`src/rtl/timer_input_sel.sv`:
```
// Registered N-to-1 timer input selector.
// Manual select with deferred switching, or fixed-priority auto select.
module timer_input_sel #(
  parameter int NUM_CH   = 4,
  parameter int WIDTH    = 8,
  parameter int SELW     = 2,
  parameter int AUTO_SEL = 0
) (
  input  logic                    clk,
  input  logic                    rst_n,
  input  logic [SELW-1:0]         sel,
  input  logic                    sel_load,
  input  logic [NUM_CH*WIDTH-1:0] in_data,
  input  logic [NUM_CH-1:0]       in_valid,
  output logic [NUM_CH-1:0]       in_ready,
  output logic [WIDTH-1:0]        out_data,
  output logic                    out_valid,
  input  logic                    out_ready,
  output logic [SELW-1:0]         active_ch,
  output logic                    sel_err
);

  typedef enum logic [1:0] {
    IDLE,
    FULL,
    SWITCH
  } state_t;

  state_t state, state_n;

  logic [SELW-1:0]  pend_sel;
  logic [SELW-1:0]  win;
  logic [SELW-1:0]  src;
  logic [WIDTH-1:0] src_data;
  logic             pend;
  logic             can_load;
  logic             any_v;
  logic             xfer;
  logic             sel_big;
  logic             sel_ok;
  logic             sel_bad;
  logic             apply;
  logic             is_auto;

  assign is_auto  = (AUTO_SEL != 0);
  assign pend     = (state == SWITCH);
  assign can_load = !out_valid | out_ready;
  assign sel_big  = (int'(sel) >= NUM_CH);
  assign sel_ok   = sel_load & !sel_big & !is_auto;
  assign sel_bad  = sel_load & sel_big & !is_auto;
  // A fresh request while pending re-arms the wait instead of applying.
  assign apply    = pend & can_load & !sel_ok;
  assign src      = is_auto ? win : active_ch;
  assign xfer     = |(in_valid & in_ready);

  always_comb begin
    win   = '0;
    any_v = 1'b0;
    for (int i = NUM_CH - 1; i >= 0; i--) begin
      if (in_valid[i]) begin
        win   = SELW'(i);
        any_v = 1'b1;
      end
    end
  end

  always_comb begin
    in_ready = '0;
    src_data = '0;
    for (int i = 0; i < NUM_CH; i++) begin
      if (SELW'(i) == src) begin
        src_data = in_data[i*WIDTH +: WIDTH];
        if (is_auto) begin
          in_ready[i] = can_load & any_v & rst_n;
        end else begin
          in_ready[i] = can_load & !pend & rst_n;
        end
      end
    end
  end

  always_comb begin
    state_n = state;
    if (sel_ok) begin
      state_n = SWITCH;
    end else begin
      unique case (state)
        IDLE: begin
          if (xfer) state_n = FULL;
        end
        FULL: begin
          if (xfer)           state_n = FULL;
          else if (out_ready) state_n = IDLE;
        end
        SWITCH: begin
          if (apply) state_n = IDLE;
        end
        default: state_n = IDLE;
      endcase
    end
  end

  always_ff @(posedge clk) begin
    if (!rst_n) begin
      state     <= IDLE;
      out_data  <= '0;
      out_valid <= 1'b0;
      active_ch <= '0;
      pend_sel  <= '0;
      sel_err   <= 1'b0;
    end else begin
      state   <= state_n;
      sel_err <= sel_bad;
      if (sel_ok) pend_sel <= sel;
      if (apply) begin
        active_ch <= pend_sel;
      end else if (is_auto && xfer) begin
        active_ch <= win;
      end
      if (xfer) begin
        out_data  <= src_data;
        out_valid <= 1'b1;
      end else if (out_ready) begin
        out_valid <= 1'b0;
      end
    end
  end

endmodule
```
`config.mk`:
```
export PLATFORM = asap7
export DESIGN_NAME = timer_input_sel
export DESIGN_NICKNAME = d
export VERILOG_FILES = /design/src/rtl/timer_input_sel.sv
export SDC_FILE = /design/constraint.sdc
export NUM_CORES = 1
export LEC_CHECK = 0
export BUFFER_PORTS_ARGS = -buffer_cell BUFx2_ASAP7_75t_R
export CORE_MARGIN = 3
export CORE_UTILIZATION = 44
export CORNER = TC
export CTS_BUF_LIST = BUFx16f_ASAP7_75t_R
export CTS_CLUSTER_SIZE = 24
export DETAILED_ROUTE_END_ITERATION = 12
export GPL_TIMING_DRIVEN = 0
export HOLD_SLACK_MARGIN = 8.0
export PLACE_DENSITY = 0.77
export SLEW_MARGIN = 15
export SYNTH_ARGS = -nofsm -noshare
export SYNTH_HDL_FRONTEND = slang
export SYNTH_SLANG_ARGS = --single-unit
```
`constraint.sdc`:
```
# times in ps, capacitances in fF
create_clock -name clk -period 192 [get_ports clk]
set_input_delay 28.8 -clock clk [delete_from_list [all_inputs] [get_ports clk]]
set_output_delay 28.8 -clock clk [all_outputs]
set_load 2 [all_outputs]
```
==> reports/results.ini, run 1 <==
[outcome]
status = finished with violations
violations = setup timing

[layout]
drive_gt1_share_pct = 60.3
nNetsFinal = 272
stdcell_area_sq_um = 26.1
antenna_cells = 0
area_growth_pct = 49.0
final_cells = 273

[clocking]
cts_htree_levels = 1
cts_hold_buffers = 0
cts.path.max_buffers = 2
cts_tree = built
insertion_delay_ps = 36
cts_made_buffers = 3
cts_root_buf = BUFx16f
clkTransAtPathRegs_ps = 9
cts_sinks = 15

[floorplan]
die_w_um = 12.3
die_y_um = 12.3
fp.coreArea_sq_um = 37.2
ios = 58
placement_rows = 22
start_util_pct = 47.0
die-area_sq_um = 151

[placement]
port_buffers = 56
place_hpwl_um = 406
placed_cells = 256
dpl_cell_area_sq_um = 22.9
place_ws_ps = -31.8
gp_congestion = 0.483

[detailed_routing]
wirelength_um = 510
drc_errors = 0
m4_length_um = 114
antenna_left = 0
vias = 1520
dr.pass1.iters = 3
first_iter_violations = 33
m3WireLength_um = 176
wl_per_cell_um = 1.87
viasPerCell = 5.57
m2Wirelength_um = 161

[worst_setup_path]
cp.required_ps = 163
crit_path_start = out_valid
rr_worst_depth = 6
arrival_ps = 204
cp-end-kind = output port
cp_max_fo = 3
worstReg2RegStart = active_ch[0]
path_class = register to output port
worst_setup_path_start_kind = register

[synth]
ys_warn_count = 1
syn_nets = 198
syn_inst = 156
post-synth-top-count-cell = INVx1
syn_area_per_cell_sq_um = 0.112
synth.ff_latch_count = 15
ys_types = 21
synthFlopType = DFFHQNx1
ys_seq_area_share_pct = 25.0
synth_area_sq_um = 17.5
yosysTopAreaCellShare_pct = 25.0
synthArstFlopShare_pct = 0
synthTopCellsByCount = 37 x INVx1, 23 x OA211x2, 22 x NAND2x1
synth_top_area_cell = DFFHQNx1
ys_top_cells_by_area = DFFHQNx1 25%, OA211x2 15%, NAND2x1 11%

[sta]
rsz0062_at_grt = yes
hold_viol = 0
slew_headroom_pct = 85.5
drv_slew = 0
fin_ws_ps = -41.3
finalCritPeriodShare_pct = 121
worst_pin_slew_ps = 46.5
max_freq_ghz = 4.29
hold_ws_ps = 22.5
period_needed_ps = 233
setup_viol = 16
setup_tns_ps = -403
skew_ps = 1.30

[min_path]
hold_depth = 2
min_from = sel_load
hold_class = input pin to register

[job]
maxCapViolCount = 0

[global_route]
grt_usage_pct = 3.99
grt.overflow.total = 0
grt_max_degree = 11
grt_pass1_wl_um = 758
grt_pass1_vias = 1503

[power_and_ir_drop]
powerDensity_mw_per_mm2 = 14600
leakage_nw = 26.6
ir_worst_vdd_v = 0.00651

## cells in the final DEF, fill, tap and decap left out, types with 8 or more instances in the layout
master,synthesis,layout
AND2x2,8,8
AO21x2,8,8
BUFx2,5,53
BUFx3,2,14
BUFx6f,3,8
DFFHQNx1,15,15
INVx1,37,36
NAND2x1,22,22
NOR2x1,9,9
OA211x2,23,23
OA31x2,8,8
## final cells by class
cell class / instances / area, sq um
flip-flops and latches: 15 / 4.37
clock buffers: 3 / 0.962
tie cells: 1 / 0.0437
clock inverters: 1 / 0.0583
multi-input cells: 92 / 10.5
well taps: 44 / 1.28
repair buffers: 69 / 5.72
inverters: 38 / 1.74
fillers: 191 / 11.1
plain buffers: 10 / 1.44
## worst max-delay path, stage by stage, from the launching register on
cell      delay, ps
DFFHQNx1         62
NOR2x1           20
INVx1             9
OA211x2          38
AND3x1           20
BUFx3            19
## power by group
| group | internal [mW] | switching, mW | total, mW |
|---|---|---|---|
| Clock | 0.109 | 0.0404 | 0.150 |
| Combinational | 0.0673 | 0.0536 | 0.121 |
| Sequential | 0.107 | 0.00375 | 0.110 |
## per-stage QoR
step	util, %	total power [mW]
floorplan	-	0.187
global placement	61.6	0.218
detailed placement	61.6	0.219
CTS	68.2	0.377
global route	70.1	0.391
finish	70.1	0.381
## layer usage
layer	global-route usage [%]	part of all wire [%]	vias to the layer above
M3	5.69	35	106
M1	-	-	649
M2	7.00	32	739
M6	0	0	0
M4	4.44	22	26
M5	3.15	11	0
M7	0	0	-
## what timing repair did
item                                    CTS  global route
gates resized for setup                  15            14
setup buffers                             7             4
pin swaps                                 5             3
hold endpoints to repair                  0             0
gates cloned                              1             3
endpoints found under the setup margin   18            18
## cells by family (layout without fill, tap and decap cells)
group                  after synthesis  count (layout)  share of synthesized area [%]
AOI/OAI and AO/OA                   44              44                           33.3
buffers and inverters               49             121                           16.8
DFF                                 15              15                           25.0
other                                1               1                          0.250
and+or+nand+nor                     47              48                           24.8
## final timing paths
path	endpoint	slack [ps]
worst min-delay path	state[1]	22
worst max register to register	state[0]	-22
worst min register to register	active_ch[1]	79
worst max-delay path	in_ready[0]	-41
## registers in the layout (all words and copies together) (netlist names)
| name | count |
|---|---|
| state | 2 |
| out_data | 8 |
| pend_sel | 2 |
| out_valid | 1 |
| active_ch | 2 |
Power figures use the tool's default switching activity.
==> inputs of run 2 (changes only) <==
--- a/config.mk
+++ b/config.mk
@@ -15,6 +15,7 @@
 export GPL_TIMING_DRIVEN = 0
 export HOLD_SLACK_MARGIN = 8.0
 export PLACE_DENSITY = 0.77
+export REMOVE_ABC_BUFFERS = 1
 export SLEW_MARGIN = 15
 export SYNTH_ARGS = -nofsm -noshare
 export SYNTH_HDL_FRONTEND = slang
==> reports/results.ini, run 2 (synthesis gave the netlist of run 1 again) <==
[outcome]
status = finished with violations  ; unchanged
violations = setup timing  ; unchanged

[detailed_routing]
dr.pass1.iters = 2  ; was 3
viasPerCell = 5.81  ; was 5.57
antenna_left = 0  ; unchanged
wirelength_um = 538  ; was 510 um
m4_length_um = 89  ; was 114 um
wl_per_cell_um = 1.98  ; was 1.87 um
first_iter_violations = 33  ; unchanged
drc_errors = 0  ; unchanged
m2Wirelength_um = 147  ; was 161 um
vias = 1580  ; was 1,520
m3WireLength_um = 225  ; was 176 um

[sta]
skew_ps = 1.32  ; was 1.30 ps
setup_tns_ps = -544  ; was -403 ps
slew_headroom_pct = 82.2  ; was 85.5%
fin_ws_ps = -40.1  ; was -41.3 ps
finalCritPeriodShare_pct = 121  ; about the same
hold_ws_ps = 22.1  ; was 22.5 ps
max_freq_ghz = 4.31  ; was 4.29 GHz
hold_viol = 0  ; unchanged
setup_viol = 17  ; was 16
drv_slew = 0  ; unchanged
worst_pin_slew_ps = 56.8  ; was 46.5 ps
rsz0062_at_grt = yes  ; unchanged
period_needed_ps = 232  ; was 233 ps

[power_and_ir_drop]
leakage_nw = 25.4  ; was 26.6 nW
p_total_mw = 0.375  ; was 0.381 mW
powerDensity_mw_per_mm2 = 14700  ; was 14,600 mW/mm^2
ir_worst_vdd_v = 0.00693  ; was 0.00651 V

[worst_setup_path]
arrival_ps = 203  ; was 204 ps
cp_cell_sequence = NOR2x1 -> INVx1 -> OA211x2 -> AND3x1 -> BUFx3  ; unchanged
slowest_delay_ps = 61  ; was 62 ps
cp_max_fo = 3  ; unchanged
cp-end-kind = output port  ; unchanged
slowest_stage = DFFHQNx1  ; unchanged
worst_setup_path_start_kind = register  ; unchanged
cp.required_ps = 163  ; about the same
path_class = register to output port  ; unchanged

[floorplan]
fp.coreArea_sq_um = 37.2  ; unchanged
start_util_pct = 47.0  ; unchanged
die_y_um = 12.3  ; unchanged
placement_rows = 22  ; unchanged
die_w_um = 12.3  ; unchanged
ios = 58  ; unchanged
die-area_sq_um = 151  ; unchanged

[layout]
area_growth_pct = 46.3  ; was 49.0%
final_core_util_pct = 68.8  ; was 70.1%
stdcell_area_sq_um = 25.6  ; was 26.1 sq um
regMostFlops = out_data  ; unchanged
final_cells = 272  ; was 273
final_common_cell = BUFx2  ; unchanged
nNetsFinal = 271  ; was 272
antenna_cells = 0  ; unchanged
largest_reg_flops = 8  ; unchanged
drive_gt1_share_pct = 61.4  ; was 60.3%
layout_common_cells = 51 x BUFx2, 36 x INVx1, 24 x OA211x2  ; was 53 x BUFx2, 36 x INVx1, 23 x OA211x2
nFillCells = 196  ; was 191

[clocking]
cts_sinks = 15  ; unchanged
cts_root_buf = BUFx16f  ; unchanged
cts_tree = built  ; unchanged
cts_made_buffers = 3  ; unchanged
cts.path.max_buffers = 2  ; unchanged
clkTransAtPathRegs_ps = 9  ; about the same
insertion_delay_ps = 35  ; was 36 ps
cts_htree_levels = 1  ; unchanged

[placement]
place_hpwl_um = 375  ; was 406 um
gp_congestion = 0.472  ; was 0.483
place_ws_ps = -125  ; was -31.8 ps
dpl_cell_area_sq_um = 21.6  ; was 22.9 sq um
placed_cells = 245  ; was 256
port_buffers = 56  ; unchanged

[global_route]
grt_pass1_vias = 1565  ; was 1,503
grt_max_degree = 21  ; was 11
grt.overflow.total = 0  ; unchanged
grt_usage_pct = 4.14  ; was 3.99%
grt_pass1_wl_um = 770  ; was 758 um

[min_path]
hold_class = input pin to register  ; unchanged

[job]
maxCapViolCount = 0  ; unchanged

[run 2: final cells by class]
cell class	instances	area [sq um]	share of cell area, %
clock buffers	3	0.962	3.76
clock inverters	1	0.0437	0.171
inverters	38	1.75	6.83
multi-input cells	93	10.6	41.3
flip-flops and latches	15	4.42	17.3
well taps	44	1.28	5.01
tie cells	1	0.0437	0.171
repair buffers	77	6.52	25.5
[run 2: where the power goes]
group	switching [mW]	internal (mW)	leakage, nW
Clock	0.0392	0.109	1.56
Combinational	0.0524	0.0624	20.3
Sequential	0.00521	0.107	3.53
[run 2: per-layer routing]
| layer | vias up | share of wire [%] | global-route usage (%) |
|---|---|---|---|
| M1 | 649 | - | - |
| M3 | 106 | 42 | 7.42 |
| M2 | 792 | 27 | 6.36 |
| M6 | 0 | 0 | 0 |
| M5 | 0 | 14 | 3.66 |
| M4 | 33 | 17 | 3.25 |
| M7 | - | 0 | 0 |
[run 2: path summary, 6_finish.rpt]
check        slack (ps)  cells after the start         start     endpoint
max                 -40                      5     out_valid  in_ready[1]
min                  22                      2      sel_load     state[1]
max reg2reg         -35                      4  active_ch[0]  out_data[3]
min reg2reg          81                      2      state[0]     state[0]
[run 2: timing repair]
item	4_1_cts	5_1_grt
pin swaps	9	22
setup endpoints to repair	18	18
gates cloned	2	0
setup buffers	15	7
hold buffers	0	0
resized for setup	10	11
[run 2: critical path: cells and delay by family, from the launching register on]
family,cells,cell delay (ps)
flip-flops,1,61
AND/OR/NAND/NOR,2,46
AO/OA/AOI/OAI,1,31
buffers and inverters,2,30
==> inputs of run 3 (changes only) <==
--- a/config.mk
+++ b/config.mk
@@ -5,16 +5,16 @@
 export SDC_FILE = /design/constraint.sdc
 export NUM_CORES = 1
 export LEC_CHECK = 0
-export BUFFER_PORTS_ARGS = -buffer_cell BUFx2_ASAP7_75t_R
 export CORE_MARGIN = 3
-export CORE_UTILIZATION = 44
+export CORE_UTILIZATION = 56
 export CORNER = TC
 export CTS_BUF_LIST = BUFx16f_ASAP7_75t_R
 export CTS_CLUSTER_SIZE = 24
 export DETAILED_ROUTE_END_ITERATION = 12
+export DONT_BUFFER_PORTS = 1
 export GPL_TIMING_DRIVEN = 0
 export HOLD_SLACK_MARGIN = 8.0
-export PLACE_DENSITY = 0.77
+export PLACE_DENSITY = 0.82
 export REMOVE_ABC_BUFFERS = 1
 export SLEW_MARGIN = 15
 export SYNTH_ARGS = -nofsm -noshare
==> reports/results.ini, run 3 (synthesis gave the netlist of run 1 again) <==
[outcome]
status = finished with violations  ; unchanged
violations = setup timing  ; unchanged

[detailed_routing]
drc_errors = 0  ; unchanged
m3WireLength_um = 216  ; was 225 um
first_iter_violations = 26  ; was 33
m4_length_um = 106  ; was 89 um
vias = 1435  ; was 1,580
wl_per_cell_um = 2.60  ; was 1.98 um
viasPerCell = 6.90  ; was 5.81
wirelength_um = 540  ; was 538 um
antenna_left = 0  ; unchanged
dr.pass1.iters = 3  ; was 2
m2Wirelength_um = 144  ; was 147 um

[worst_setup_path]
path_class = register to register  ; was register to output port
cp_max_fo = 8  ; was 3
crit_buf_inv = 1  ; was 2
worstReg2RegStart = active_ch[0]  ; unchanged
cpLargestDelayFamily = compound AO/OA/AOI/OAI gates  ; was flip-flops
slowest_delay_ps = 83  ; was 61 ps
rr_worst_depth = 5  ; was 4
worst_setup_path_start_kind = register  ; unchanged
cp_cell_sequence = NAND2x1 -> OA211x2 -> BUFx6f -> OA31x2 -> AO21x2  ; was NOR2x1 -> INVx1 -> OA211x2 -> AND3x1 -> BUFx3
r2r_slack_ps = -35  ; about the same
slowest_stage = DFFHQNx3  ; was DFFHQNx1
cp-end-kind = register  ; was output port
arrival_ps = 251  ; was 203 ps
crit_path_start = active_ch[0]  ; was out_valid
rr_endpoint = out_data[1]  ; was out_data[3]
cp.required_ps = 215  ; was 163 ps

[placement]
place_hpwl_um = 380  ; was 375 um
gp_congestion = 0.468  ; was 0.472
place_ws_ps = -131  ; was -125 ps
port_buffers = 0  ; was 56
placed_cells = 183  ; was 245
dpl_cell_area_sq_um = 17.4  ; was 21.6 sq um

[floorplan]
start_util_pct = 61.3  ; was 47.0%
fp.coreArea_sq_um = 28.5  ; was 37.2 sq um
placement_rows = 19  ; was 22
die_y_um = 11.6  ; was 12.3 um
die-area_sq_um = 134  ; was 151 sq um
die_w_um = 11.6  ; was 12.3 um
ios = 58  ; unchanged

[sta]
drv_slew = 0  ; unchanged
hold_ws_ps = 9.68  ; was 22.1 ps
setup_tns_ps = -489  ; was -544 ps
max_freq_ghz = 4.40  ; was 4.31 GHz
hold_viol = 0  ; unchanged
worst_pin_slew_ps = 49.1  ; was 56.8 ps
fin_ws_ps = -35.1  ; was -40.1 ps
setup_viol = 16  ; was 17
slew_headroom_pct = 84.7  ; was 82.2%
period_needed_ps = 227  ; was 232 ps
rsz0062_at_grt = yes  ; unchanged
skew_ps = 1.42  ; was 1.32 ps
finalCritPeriodShare_pct = 118  ; was 121%

[global_route]
grt_pass1_vias = 1374  ; was 1,565
grt_pass1_wl_um = 755  ; was 770 um
grt_usage_pct = 4.64  ; was 4.14%
grt.overflow.total = 0  ; unchanged
grt_max_degree = 21  ; unchanged

[clocking]
cts_made_buffers = 3  ; unchanged
cts.path.max_buffers = 2  ; unchanged
clkTransAtPathRegs_ps = 9  ; about the same
insertion_delay_ps = 36  ; was 35 ps
cts_root_buf = BUFx16f  ; unchanged
cts_tree = built  ; unchanged
cts_htree_levels = 1  ; unchanged
cts_sinks = 15  ; unchanged

[layout]
drive_gt1_share_pct = 50.6  ; was 61.4%
final_cells = 208  ; was 272
ff_latch_area_sq_um = 4.42  ; unchanged
final_common_cell = INVx1  ; was BUFx2
stdcell_area_sq_um = 21.0  ; was 25.6 sq um
antenna_cells = 0  ; unchanged
nFillCells = 135  ; was 196
layout_common_cells = 35 x INVx1, 24 x OA211x2, 22 x NAND2x1  ; was 51 x BUFx2, 36 x INVx1, 24 x OA211x2
final_core_util_pct = 73.7  ; was 68.8%
multiInputGateArea_sq_um = 10.6  ; about the same
nNetsFinal = 213  ; was 271
regMostFlops = out_data  ; unchanged
largest_reg_flops = 8  ; unchanged
area_growth_pct = 20.2  ; was 46.3%

[min_path]
min_from = sel[0]  ; was sel_load
hold_path_end = pend_sel[0]  ; was state[1]
hold_depth = 1  ; was 2
hold_class = input pin to register  ; unchanged

[job]
maxCapViolCount = 0  ; unchanged

[power_and_ir_drop]
powerDensity_mw_per_mm2 = 16700  ; was 14,700 mW/mm^2
leakage_nw = 20.2  ; was 25.4 nW
p_total_mw = 0.351  ; was 0.375 mW
ir_worst_vdd_v = 0.0120  ; was 0.00693 V

[run 3: cell count changes in the layout (fill, tap and decap cells not counted), sizes merged]
| cell | before | now |
|---|---|---|
| INV | 39 | 40 |
| BUF | 80 | 21 |
[run 3: worst max-delay path by stage]
stage / end / slack (ps) / depth (start not counted)
global route: out_data[1] / -38 / 5
CTS: in_ready[3] / -33 / 4
finish: out_data[1] / -35 / 5
global placement: out_data[3] / -165 / 3
detailed placement: state[0] / -131 / 4
floorplan: out_data[0] / -138 / 3
[run 3: area by class of cell]
cell class	instances	share of cell area [%]
multi-input cells	93	50.5
tie cells	1	0.208
well taps	38	5.27
repair inverters	1	0.277
repair buffers	18	9.56
clock buffers	3	4.57
inverters	38	8.32
clock inverters	1	0.277
flip-flops and latches	15	21.0
[run 3: worst register-to-register path, stage by stage, from the launching register on]
cell and delay [ps]:
DFFHQNx3 83, NAND2x1 22, OA211x2 43, BUFx6f 26, OA31x2 25, AO21x2 16
[run 3: per-layer routing]
metal	up-vias	share of wire, %	global-route usage, %
M1	533	-	-
M2	731	27	7.16
M3	131	40	7.95
M4	40	20	3.97
M5	0	14	4.30
M6	0	0	0
M7	-	0	0
[run 3: what timing repair did]
action | CTS | global route
setup endpoints to repair | 18 | 16
resized for setup | 17 | 0
cloned | 2 | 1
setup buffers | 14 | 2
hold buffers | 2 | 0
endpoints found under the hold margin | 2 | 0
pin swaps | 8 | 0
[run 3: power by group]
| part | total, mW | switching, mW | internal [mW] | leakage [nW] |
|---|---|---|---|---|
| combinational | 0.0876 | 0.0447 | 0.0428 | 15.1 |
| clock | 0.151 | 0.0419 | 0.109 | 1.59 |
| sequential | 0.112 | 0.00502 | 0.107 | 3.53 |
